===== src/rtl/traffic_pkg.sv =====
// Shared lamp and state encodings for the highway/country signal controller.
package traffic_pkg;

  typedef enum logic [1:0] {
    RED    = 2'd0,
    YELLOW = 2'd1,
    GREEN  = 2'd2
  } lamp_t;

  typedef enum logic [2:0] {
    S0 = 3'd0,
    S1 = 3'd1,
    S2 = 3'd2,
    S3 = 3'd3,
    S4 = 3'd4,
    S5 = 3'd5,
    S6 = 3'd6
  } state_t;

endpackage


===== src/rtl/phase_timer.sv =====
// Dwell counter for the current phase: clears on restart, otherwise counts up
// and saturates; done flags that the phase has reached its final cycle.
module phase_timer #(
  parameter int CNT_W = 8
) (
  input  logic             clock,
  input  logic             clear_n,
  input  logic             restart,
  input  logic [CNT_W-1:0] limit,
  output logic [CNT_W-1:0] tmr,
  output logic             done
);

  logic [CNT_W-1:0] r_tmr;
  logic [CNT_W:0]   w_tmrPlusOne;

  always_ff @(posedge clock or negedge clear_n) begin
    if (!clear_n) begin
      r_tmr <= '0;
    end else if (restart) begin
      r_tmr <= '0;
    end else if (r_tmr != {CNT_W{1'b1}}) begin
      r_tmr <= r_tmr + CNT_W'(1);
    end
  end

  // tmr >= limit-1, evaluated one bit wider so limit=0 cannot underflow
  assign w_tmrPlusOne = {1'b0, r_tmr} + (CNT_W + 1)'(1);
  assign done         = (w_tmrPlusOne >= {1'b0, limit});
  assign tmr          = r_tmr;

endmodule


===== src/rtl/traffic_sig_control_param.sv =====
// Highway/country intersection sequencer with parametrised phase durations.
// Optional pedestrian walk phase enabled by defining PED_WALK_EN.
module traffic_sig_control_param
  import traffic_pkg::*;
#(
  parameter int Y2R_DELAY      = 3,
  parameter int R2G_DELAY      = 2,
  parameter int HWY_MIN_GREEN  = 8,
  parameter int CTRY_MAX_GREEN = 16,
  parameter int WALK_TIME      = 6,
  parameter int CNT_W          = 8
) (
  input  logic       clock,
  input  logic       clear_n,
  input  logic       x,
`ifdef PED_WALK_EN
  input  logic       ped_req,
  output logic       walk,
`endif
  output lamp_t      highway,
  output lamp_t      country,
  output logic [2:0] state
);

  state_t           r_state;
  state_t           w_next;
  logic [CNT_W-1:0] w_limit;
  logic [CNT_W-1:0] w_tmr;
  logic             w_done;
  logic             w_restart;
  logic             w_request;

  always_ff @(posedge clock or negedge clear_n) begin
    if (!clear_n) begin
      r_state <= S0;
    end else begin
      r_state <= w_next;
    end
  end

`ifdef PED_WALK_EN
  logic r_pedPending;

  // A fresh request wins over the clear so a press on the S2->S6 edge is kept
  always_ff @(posedge clock or negedge clear_n) begin
    if (!clear_n) begin
      r_pedPending <= 1'b0;
    end else if (ped_req) begin
      r_pedPending <= 1'b1;
    end else if (r_state == S2 && w_next == S6) begin
      r_pedPending <= 1'b0;
    end
  end

  assign w_request = x | r_pedPending;
  assign walk      = (r_state == S6);
`else
  assign w_request = x;
`endif

  always_comb begin
    w_limit = CNT_W'(HWY_MIN_GREEN);
    case (r_state)
      S1, S4:  w_limit = CNT_W'(Y2R_DELAY);
      S2, S5:  w_limit = CNT_W'(R2G_DELAY);
      S3:      w_limit = CNT_W'(CTRY_MAX_GREEN);
      S6:      w_limit = CNT_W'(WALK_TIME);
      default: w_limit = CNT_W'(HWY_MIN_GREEN);
    endcase
  end

  always_comb begin
    w_next = r_state;
    case (r_state)
      S0: if (w_request && (w_tmr >= CNT_W'(HWY_MIN_GREEN - 1))) w_next = S1;
      S1: if (w_done) w_next = S2;
`ifdef PED_WALK_EN
      S2: if (w_done) w_next = r_pedPending ? S6 : S3;
`else
      S2: if (w_done) w_next = S3;
`endif
      S3: if (!x || w_done) w_next = S4;
      S4: if (w_done) w_next = S5;
      S5: if (w_done) w_next = S0;
`ifdef PED_WALK_EN
      S6: if (w_done) w_next = x ? S3 : S5;
`endif
      default: w_next = S0;
    endcase
  end

  assign w_restart = (w_next != r_state);

  phase_timer #(
    .CNT_W(CNT_W)
  ) u_timer (
    .clock  (clock),
    .clear_n(clear_n),
    .restart(w_restart),
    .limit  (w_limit),
    .tmr    (w_tmr),
    .done   (w_done)
  );

  // Unknown encodings show red both ways until the FSM recovers to S0
  always_comb begin
    highway = RED;
    country = RED;
    case (r_state)
      S0:      highway = GREEN;
      S1:      highway = YELLOW;
      S3:      country = GREEN;
      S4:      country = YELLOW;
      default: begin
        highway = RED;
        country = RED;
      end
    endcase
  end

  assign state = r_state;

endmodule

===== config.mk =====
export PLATFORM = ihp-sg13g2
export DESIGN_NAME = traffic_sig_control_param
export DESIGN_NICKNAME = d
export VERILOG_FILES = /design/src/rtl/traffic_pkg.sv /design/src/rtl/phase_timer.sv /design/src/rtl/traffic_sig_control_param.sv
export SDC_FILE = /design/constraint.sdc
export NUM_CORES = 1
export LEC_CHECK = 0
export BUFFER_PORTS_ARGS = -buffer_cell sg13g2_buf_4
export CAP_MARGIN = 15
export CORE_AREA = 20 20 83 86
export CTS_BUF_LIST = sg13g2_buf_8
export CTS_CLUSTER_DIAMETER = 30
export DETAILED_ROUTE_END_ITERATION = 8
export DIE_AREA = 0 0 103 106
export HOLD_SLACK_MARGIN = 0.05
export PLACE_DENSITY = 0.64
export SKIP_LAST_GASP = 1
export SYNTH_ARGS = -nofsm -noshare
export SYNTH_HDL_FRONTEND = slang
export SYNTH_HIERARCHICAL = 1
export SYNTH_SLANG_ARGS = --single-unit

===== constraint.sdc =====
create_clock -name clock -period 1.7 [get_ports clock]
set_input_delay 0.34 -clock clock [delete_from_list [all_inputs] [get_ports clock]]
set_output_delay 0.34 -clock clock [all_outputs]
set_load 0.02 [all_outputs]

==> summary.md, run 1 <==
| Metric | Value |
|---|---|
| Max Cap Viol | `0` |
| Worst R2R Start | `state[0]` |
| Synthesized instance count | `around 120` |
| Cell leakage power | `roughly 110 nW` |
| Final Instance Area | `about 2100 um2` |
| Setup crit end kind | `output pin` |
| Commonest non-fill, non-tap cell in the layout | `buf_1` |
| # rows | `16` |
| Critical Path Source | `state[1]` |
| F_max | `between 500 and 600 MHz` |
| Die Area | `about 11000 um2` |
| HP Class | `reg2reg` |
| WL final | `around 3400 um` |
| Hold Path Origin | `u_timer/tmr[6]` |
| DR WL Metal3 | `roughly 1300 um` |
| Detailed router's first-iteration violation count | `69` |
| Endpoints failing hold | `0` |
| Mux cell area share after synthesis | `0%` |
| Synth area leader | `dfrbpq_1` |
| Initial core utilization | `a little over two fifths` |
| Share of cells above drive strength 1 | `20.5%` |
| Root Driver | `buf_8` |
| Number of synthesized register bits | `11` |
| Routed wl Metal4 | `roughly 29 um` |
| Synth top area share | `between 30% and 40%` |
| P_sw | `around 450 uW` |
| Hold Path Cell Cnt | `2` |
| Antenna Nets Post-Route | `0` |
| WP data required | `1.36 ns` |
| GR Util Metal4 | `0%` |
| Post-synthesis sequential area ratio | `33.9%` |
| Synthesis warning total | `4` |
| Global-route wire length before repair | `5310 um` |
| Mapped cell area | `between 1500 and 2000 um2` |
| Vias after detailed routing | `959` |
| Worst EP arrival | `about 1.5 ns` |
| Antenna cells | `0` |
| Most frequent cells in the layout | `32 x buf_1, 12 x buf_4, 11 x tielo` |
| Htree depth | `1` |
| Core area | `about 3800 um2` |
| Hold endpoint | `u_timer/tmr[6]` |
| Skew-Pair Late Insertion Delay | `~0.13 ns` |
| Clk sinks | `11` |
| Io pins | `10` |
| CTS Buffer Depth | `2` |
| Final min period | `1.82 ns` |
| Max incr delay on CP | `around 0.20 ns` |
| Tightest Pin Transition | `between 0.2 and 0.25 ns` |
| Pre-CTS setup slack | `-0.0623 ns` |
| Max-fanout violation count | `0` |
| Largest cells by area after synthesis | `dfrbpq_1 34%, a21oi_1 8.0%, o21ai_1 4.6%, nand2b_1 4.0%, nand3_1 4.0%` |
| Compound-gate portion of the synthesized area | `a little over a fifth` |
| Crit Path Category | `reg2out` |
| Failing checks | `setup timing` |
| Metal2 wire length | `roughly 2000 um` |
| Final setup vio count | `10` |
| Die width | `between 100 and 150 um` |
| Clock power frac | `between 10 and 15%` |
| Initial antenna violation count | `0` |
| Post-route setup slack | `-0.117 ns` |
| Maximum VDD drop | `slightly below 7000 uV` |
| Post-synthesis simple-gate area fraction | `about a third` |
| Most used cell, CP | `buf_1` |
| Total power draw | `about 1.3 mW` |
| WL/cell | `about 20 um` |
| Cts hold-fix bufs | `0` |
| Critical-path top delay cell | `dfrbpq_2` |
| Die span in y | `roughly 110 um` |
| Sequential share of power | `37.9%` |
| Drt via density | `5.61` |
| Internal power | `896 uW` |
| Final Slew Violations | `0` |
| HPWL after detailed placement | `about 2600 um` |
| Worst setup SP type | `flop` |
| Synth cell types | `30` |
| Layout Nets | `about 180` |
| Comb pwr share | `47.4%` |
| Post-synthesis xor/xnor area fraction | `around 4.6%` |
| Avg Synthesized Cell Area | `roughly 14 um2` |
| Unrepaired setup endpoints after global routing | `true` |
| Net Sw Frac | `between 30% and 40%` |
| Setup TNS | `-0.482 ns` |
| Main combinational cell family by area after synthesis | `simple AND/OR/NAND/NOR gates` |
| PortBufs | `9` |
| DRT Pass-1 Iters | `4` |
| Status | `finished, violations left` |
| Residual DRC | `0` |
| Layout area overhead | `35.0%` |
| Number of global-route vias before repair | `around 880` |
| Worst-path clk slew | `0.03 ns` |
| Cell Chain, Critical Path | `buf_4 > nor3_2 > buf_1 > buf_1 > buf_1 > buf_1 > buf_1 > buf_1 > buf_1 > buf_1 > buf_1 > buf_1 > buf_1 > buf_1 > buf_1 > buf_4` |
| Metal3 Use GR | `5.66%` |
| Critical-path maximum fanout | `5` |
| Max Clock Skew | `between 0.0005 and 0.0006 ns` |
| Tapcell count | `0` |
| Largest net degree at the start of global routing | `9` |
| Flop2flop setup slack | `-0.06 ns` |
| GRT Residual Overflow | `0` |
| R2R depth | `15` |
| Area of placed instances | `1920 um2` |
| PwrDens | `between 600 and 700 nW/um2` |
| Headroom to the max-slew limit | `91.5%` |
| Hold Slack | `between 0.3 and 0.4 ns` |
| GRT Total Usage | `between 4 and 5%` |
| CTS Buf Count | `3` |
| RR Endpoint | `u_timer/tmr[6]` |
| Most utilized layer in the global route result | `Metal2` |
| Final period util | `107%` |
| GP Congestion | `around 0.47` |
| CTS tree | `done` |
| GR Util Metal2 | `around an eighth` |
-- worst max path at each step --
| stage | slack, ns | endpoint |
|---|---|---|
| 4_1_cts | -0.06 | u_timer/tmr[3] |
| 6_report | -0.12 | country[0] |
| 3_5_place_dp | -0.06 | u_timer/tmr[6] |
| 3_3_place_gp | -0.01 | u_timer/tmr[6] |
| 2_1_floorplan | -0.14 | u_timer/tmr[6] |
| 5_1_grt | -0.25 | country[0] |
-- cell families (layout without fill, tap and decap cells) --
| family | count (synthesis) | after routing |
|---|---|---|
| AO/OA/AOI/OAI | 34 | 34 |
| XOR/XNOR | 5 | 5 |
| buffers and inverters | 11 | 57 |
| flip-flops | 11 | 11 |
| other | 1 | 11 |
| AND/OR/NAND/NOR | 53 | 53 |
-- per-layer routing --
layer	part of all wire (%)	vias up
Metal4	0.85	0
Metal1	-	516
Metal3	39	6
Metal2	61	437
Metal5	0	-
-- cell type report --
type / count / area, um2
fill: 239 / 1630
multi-input combinational: 92 / 982
sequential: 11 / 544
timing repair buffer: 46 / 425
tie: 11 / 79.8
clock buffer: 3 / 70.8
inverter: 7 / 39.9
clock inverter: 1 / 5.44
-- Yosys cell counts, drive strengths merged --
cell	count
nor4	1
a221oi	2
and4	2
nor3	6
nand2b	7
nand2	7
or3	1
tielo	1
dfrbpq	11
o21ai	8
nor2	5
nor2b	5
buf	4
a21o	4
a22oi	5
and2	4
and3	2
inv	7
nand3b	1
nand4	1
xor2	2
xnor2	3
or2	4
nand3	7
a21oi	15
-- power groups by stage --
stage                     registers [mW]  clock network [mW]  logic [mW]
after floorplan                    0.533                   0       0.309
after global placement             0.508                   0       0.518
after detailed placement           0.510                   0       0.532
after CTS                          0.509               0.201       0.569
after global routing               0.518               0.212       0.701
final                              0.510               0.198       0.637
-- state kept, by name, summed over array words and instances (netlist names) --
register / cells
state: 3
u_timer/tmr: 8
-- what timing repair did --
action / 4_1_cts / 5_1_grt
endpoints found under the hold margin: 0 / 0
endpoints found under the setup margin: 9 / 11
setup buffers: 1 / 13
gates cloned: 0 / 0
gates resized for setup: 7 / 3
pin swaps: 6 / 6
-- stage by stage --
step / utilization (%) / cells
detailed placement: 50.8 / 153
floorplan: - / 125
finish: 56.9 / 171
CTS: 53.9 / 158
global placement: 50.8 / 153
global route: 56.9 / 171
-- critical path: cells and delay by family, from the launching register on --
kind	cells	cell delay [ns]
flops	1	0.20
simple gates	1	0.09
buf+inv	15	1.05
No activity file was read; power rests on OpenSTA's default activity.
==> run 2, diff against run 1 <==
Settings changed: CAP_MARGIN 15 to unset, CTS_CLUSTER_DIAMETER 30 to unset, PLACE_DENSITY 0.64 to 0.62.
Clock period 1.7 ns to 1.91 ns, I/O delays scaled along.
==> summary.md, run 2 (synthesis results as in run 1) <==
| Metric | Value |
|---|---|
| Status | `finished, final reports clean` |
| Worst EP arrival | `1.84 ns (+0.36 ns)` |
| Cell leakage power | `117 nW (+7.8%)` |
| Die span in y | `106 um (unchanged)` |
| WL final | `3140 um (-7.7%)` |
| Commonest non-fill, non-tap cell in the layout | `buf_1` |
| GRT Residual Overflow | `0 (unchanged)` |
| P_sw | `373 uW (-17%)` |
| Headroom to the max-slew limit | `91.5% (about the same)` |
| Worst-path clk slew | `0.03 ns (about the same)` |
| Root Driver | `buf_8` |
| PwrDens | `569 nW/um2 (-9.1%)` |
| Pre-CTS setup slack | `0.0316 ns (+0.0939 ns)` |
| Largest register FFs | `8 (unchanged)` |
| Most used cell, CP | `o21ai_1` |
| Maximum VDD drop | `6730 uV (-1.3%)` |
| Post-route setup slack | `0.0686 ns (+0.186 ns)` |
| DRT Pass-1 Iters | `4 (unchanged)` |
| WP data required | `1.91 ns (+0.55 ns)` |
| Max-fanout violation count | `0 (unchanged)` |
| Layout area overhead | `27.1%` |
| Worst setup SP type | `flop` |
| Drt via density | `6.10 (+8.7%)` |
| Metal2 wire length | `1690 um (-18%)` |
| Net Sw Frac | `32.4% (-0.95 points)` |
| Routed wl Metal4 | `130 um (+350%)` |
| CTS tree | `done` |
| Skew-Pair Late Insertion Delay | `0.12 ns (about the same)` |
| Final core occ | `53.5% (-3.4 points)` |
| Final Slew Violations | `0 (unchanged)` |
| CTS Buffer Depth | `2 (unchanged)` |
| Clk sinks | `11 (unchanged)` |
| GP Congestion | `0.462 (-1.5%)` |
| Setup crit end kind | `flop` |
| Unrepaired setup endpoints after global routing | `true` |
| Endpoints failing hold | `0 (unchanged)` |
| Most frequent cells in the layout | `15 x buf_1, 12 x a21oi_1, 11 x tielo` |
| DR WL Metal3 | `1310 um (unchanged)` |
| CTS Buf Count | `3 (unchanged)` |
| Tapcell count | `0 (unchanged)` |
| Antenna Nets Post-Route | `0 (unchanged)` |
| Crit Path Category | `reg2reg` |
| Die Area | `10900 um2 (unchanged)` |
| Worst R2R Start | `state[0]` |
| Placed Cells | `143 (-6.5%)` |
| PortBufs | `9 (unchanged)` |
| WL/cell | `20.7 um (+3.8%)` |
| Final min period | `approximately 1.8 ns` |
| Die width | `103 um (unchanged)` |
| Critical-path maximum fanout | `8 (+3)` |
| Core area | `3770 um2 (unchanged)` |
| Clock power frac | `15.0% (+0.3 points)` |
| Cell Chain, Critical Path | `nor2b_2 > and2_1 > or2_1 > buf_1 > or3_1 > o21ai_1 > a221oi_1 > a21oi_1 > nor3_2 > o21ai_1 > or2_1 > a21oi_2 > o21ai_1 > buf_8 > nor3_2` |
| Io pins | `10 (unchanged)` |
| Sequential share of power | `39.3% (+1.4 points)` |
| HPWL after detailed placement | `2410 um (-5.6%)` |
| Critical-path top delay cell | `dfrbpq_2` |
| Hold Path Origin | `u_timer/tmr[0]` |
| Tightest Pin Transition | `0.213 ns (-0.000425 ns)` |
| Largest net degree at the start of global routing | `9 (unchanged)` |
| Detailed router's first-iteration violation count | `49 (-29%)` |
| Final period util | `96.4%` |
| Vias after detailed routing | `927 (-3.3%)` |
| Number of global-route vias before repair | `899 (+1.8%)` |
| Non-filler cells, final | `152 (-11%)` |
| Comb pwr share | `45.8% (-1.6 points)` |
| # rows | `16 (unchanged)` |
| Total power draw | `1.15 mW (-15%)` |
| Initial core utilization | `42.1% (unchanged)` |
| F_max | `543 MHz` |
| Critical Path Source | `state[0]` |
| Initial antenna violation count | `0 (unchanged)` |
| Internal power | `777 uW (-13%)` |
| Htree depth | `1 (unchanged)` |
| Cts hold-fix bufs | `0 (unchanged)` |
| HP Class | `reg2reg` |
| Antenna cells | `0 (unchanged)` |
| Max Clock Skew | `0.000547 ns (-0.0000396 ns)` |
| Layout Nets | `156 (-11%)` |
| Share of cells above drive strength 1 | `19.7% (-0.73 points)` |
| Final setup vio count | `0 (-10)` |
| Max Cap Viol | `0 (unchanged)` |
| Global-route wire length before repair | `4890 um (-8.0%)` |
| Max incr delay on CP | `0.19 ns (about the same)` |
| GRT Total Usage | `4.07% (-0.25 points)` |
| Residual DRC | `0 (unchanged)` |
==> run 2: changes by cell type in the layout (fill, tap and decap cells not counted), sizes merged <==
cell  change
buf      -19
==> run 2: area by class of cell <==
type / count / area, um2
flip-flops and latches: 11 / 544
multi-input cells: 92 / 969
clock inverters: 1 / 5.44
inverters: 7 / 39.9
repair buffers: 27 / 310
fillers: 238 / 1750
clock buffers: 3 / 70.8
tie cells: 11 / 79.8
==> run 2: final timing paths <==
kind	slack [ns]	cells after the start	end
min in group asynchronous	0.45	1	u_timer/tmr[5]
worst min-delay path	0.32	1	u_timer/tmr[0]
worst max register to register	0.07	15	u_timer/tmr[6]
worst max-delay path	0.07	15	u_timer/tmr[6]
worst min register to register	0.32	1	u_timer/tmr[0]
max in group asynchronous	1.21	2	u_timer/tmr[2]
==> run 2: metrics by stage <==
step | instance area [um2] | hold WS, ns | setup TNS (ns)
4_1_cts | 1910 | 0.324 | 0
3_5_place_dp | 1840 | 0.317 | 0
3_3_place_gp | 1840 | 0.303 | 0
2_1_floorplan | 1660 | 0.325 | 0
5_1_grt | 2020 | 0.337 | -0.422
6_report | 2020 | 0.323 | 0
==> run 2: power by group through the flow <==
stage               Sequential [mW]  Clock, mW  Combinational (mW)
finish                        0.451      0.172               0.526
global route                  0.456      0.190               0.577
CTS                           0.444      0.176               0.468
detailed placement            0.447          0               0.465
global placement              0.445          0               0.454
floorplan                     0.469          0               0.263
==> run 2: what timing repair did <==
item | 4_1_cts | 5_1_grt
setup buffers | 0 | 5
setup endpoints to repair | 0 | 9
resized for setup | 0 | 14
==> run 2: critical path: cells and delay by family, from the launching register on <==
family	cells	cell delay (ns)
simple gates	7	0.72
compound gates	6	0.61
buf+inv	2	0.20
flops	1	0.19
==> run 2: per-layer routing <==
| layer | part of all wire, % | track usage, % |
|---|---|---|
| Metal4 | 4.1 | 0 |
| Metal2 | 54 | 10.7 |
| Metal3 | 42 | 6.25 |
| Metal5 | 0.45 | 0 |
==> run 3, diff against run 2 <==
Clock period 1.91 ns to 2 ns, I/O delays scaled along.
==> summary.md, run 3 (synthesis results as in run 1) <==
| Metric | Value |
|---|---|
| Status | `finished, final reports clean` |
| PortBufs | `9 (unchanged)` |
| # rows | `16 (unchanged)` |
| Final period util | `95.2% (-1.2 points)` |
| Io pins | `10 (unchanged)` |
| Pre-CTS setup slack | `0.00225 ns (-0.0294 ns)` |
| Hold Slack | `0.336 ns (+0.0126 ns)` |
| Core area | `3770 um2 (unchanged)` |
| Initial antenna violation count | `0 (unchanged)` |
| Htree depth | `1 (unchanged)` |
| Tapcell count | `0 (unchanged)` |
| CTS tree | `done` |
| HP Class | `reg2reg` |
| Maximum VDD drop | `5970 uV (-11%)` |
| DR WL Metal3 | `1240 um (-5.3%)` |
| Crit Path Category | `reg2reg` |
| Setup crit end kind | `flop` |
| Antenna Nets Post-Route | `0 (unchanged)` |
| PwrDens | `529 nW/um2 (-7.0%)` |
| Detailed router's first-iteration violation count | `73 (+49%)` |
| Cts hold-fix bufs | `0 (unchanged)` |
| Metal2 wire length | `1670 um (-1.1%)` |
| Area of placed instances | `1810 um2 (-1.4%)` |
| Vias after detailed routing | `913 (-1.5%)` |
| Worst EP arrival | `1.90 ns (+0.06 ns)` |
| Layout Nets | `157 (+0.64%)` |
| Non-filler cells, final | `153 (+0.66%)` |
| Worst-path clk slew | `0.03 ns (about the same)` |
| Final Slew Violations | `0 (unchanged)` |
| Final Instance Area | `2000 um2 (-0.72%)` |
| Largest net degree at the start of global routing | `9 (unchanged)` |
| Die width | `103 um (unchanged)` |
| Max Clock Skew | `0.000346 ns (-0.000201 ns)` |
| Largest register FFs | `8 (unchanged)` |
| F_max | `525 MHz (-3.3%)` |
| GRT Residual Overflow | `0 (unchanged)` |
| GP Congestion | `0.459 (-0.56%)` |
| Final min period | `1.90 ns (+0.0626 ns)` |
| Endpoints failing hold | `0 (unchanged)` |
| Initial core utilization | `42.1% (unchanged)` |
| Worst setup SP type | `flop` |
| WL final | `3010 um (-4.4%)` |
| Residual DRC | `0 (unchanged)` |
| Unrepaired setup endpoints after global routing | `true` |
| Commonest non-fill, non-tap cell in the layout | `buf_1` |
| Final setup vio count | `0 (unchanged)` |
| CTS Buf Count | `3 (unchanged)` |
| Die Area | `10900 um2 (unchanged)` |
| Skew-Pair Late Insertion Delay | `0.12 ns (about the same)` |
| Die span in y | `106 um (unchanged)` |
| DRT Pass-1 Iters | `4 (unchanged)` |
| CTS Buffer Depth | `2 (unchanged)` |
| Drt via density | `5.97 (-2.2%)` |
| Max Cap Viol | `0 (unchanged)` |
| Number of global-route vias before repair | `840 (-6.6%)` |
| WL/cell | `19.6 um (-5.0%)` |
| WP data required | `2.00 ns (+0.09 ns)` |
| HPWL after detailed placement | `2310 um (-4.3%)` |
| Clk sinks | `11 (unchanged)` |
| Max-fanout violation count | `0 (unchanged)` |
| Antenna cells | `0 (unchanged)` |
| Tightest Pin Transition | `0.197 ns (-0.0166 ns)` |
| Layout area overhead | `26.1%` |
| Global-route wire length before repair | `4770 um (-2.4%)` |
| Critical-path maximum fanout | `5 (-3)` |
| Placed Cells | `142 (-0.70%)` |
| Root Driver | `buf_8` |
| GRT Total Usage | `3.87% (-0.19 points)` |
| Headroom to the max-slew limit | `92.2% (+0.66 points)` |
| Share of cells above drive strength 1 | `20.3% (+0.52 points)` |
| Most frequent cells in the layout | `15 x buf_1, 12 x a21oi_1, 11 x tielo` |
| Post-route setup slack | `0.0960 ns (+0.0274 ns)` |
| Cell leakage power | `119 nW (+2.2%)` |
| Routed wl Metal4 | `94 um (-28%)` |
run 3: cell count changes in the layout (fill, tap and decap cells not counted), sizes merged:
| cell | before | now |
|---|---|---|
| buf | 30 | 31 |
run 3: stage by stage:
| stage | total power, mW | TNS, ns | utilization [%] |
|---|---|---|---|
| finish | 1.06 | 0 | 53.1 |
| global route | 1.13 | -0.386 | 53.1 |
| CTS | 1.01 | 0 | 50.4 |
| detailed placement | 0.843 | 0 | 48.0 |
| floorplan | 0.697 | 0 | - |
| global placement | 0.836 | 0 | 48.0 |
run 3: critical path, cell delays in order, from the launching register on:
cell      delay [ns]
dfrbpq_2        0.20
buf_2           0.10
nor3_2          0.11
a21oi_2         0.06
or2_1           0.11
o21ai_1         0.10
a221oi_1        0.11
a21oi_1         0.11
nor3_2          0.06
o21ai_1         0.13
buf_4           0.15
a21o_1          0.12
a21oi_2         0.06
o21ai_1         0.19
buf_2           0.14
a21oi_1         0.03
run 3: final cells by class:
cell class                      count  area [um2]
Fill cell                         233        1770
Multi-Input combinational cell     92         969
Sequential cell                    11         544
Timing Repair Buffer               28         296
Tie cell                           11        79.8
Clock buffer                        3        70.8
Inverter                            7        39.9
Clock inverter                      1        5.44
run 3: final timing paths:
path                       slack (ns)  depth (start not counted)           start        endpoint
min in group asynchronous        0.48                          1         clear_n  u_timer/tmr[7]
min reg2reg                      0.34                          1  u_timer/tmr[0]  u_timer/tmr[0]
min                              0.34                          1  u_timer/tmr[0]  u_timer/tmr[0]
max in group asynchronous        1.30                          2         clear_n        state[2]
max                               0.1                         15        state[0]  u_timer/tmr[2]
max reg2reg                       0.1                         15        state[0]  u_timer/tmr[2]
run 3: metal layers:
layer / share of wire, % / global-route usage [%]
Metal5: 0 / 0
Metal3: 41 / 5.66
Metal4: 3.1 / 0
Metal2: 55 / 10.6
run 3: power breakdown:
part / switching [mW] / total [mW] / internal (mW)
sequential: 0.0491 / 0.434 / 0.385
combinational: 0.243 / 0.463 / 0.220
clock: 0.0521 / 0.164 / 0.112
run 3: timing repair:
item,4_1_cts,5_1_grt
endpoints found under the setup margin,3,9
resized for setup,0,14
setup buffers,1,6
gates cloned,0,0
pin swaps,1,11
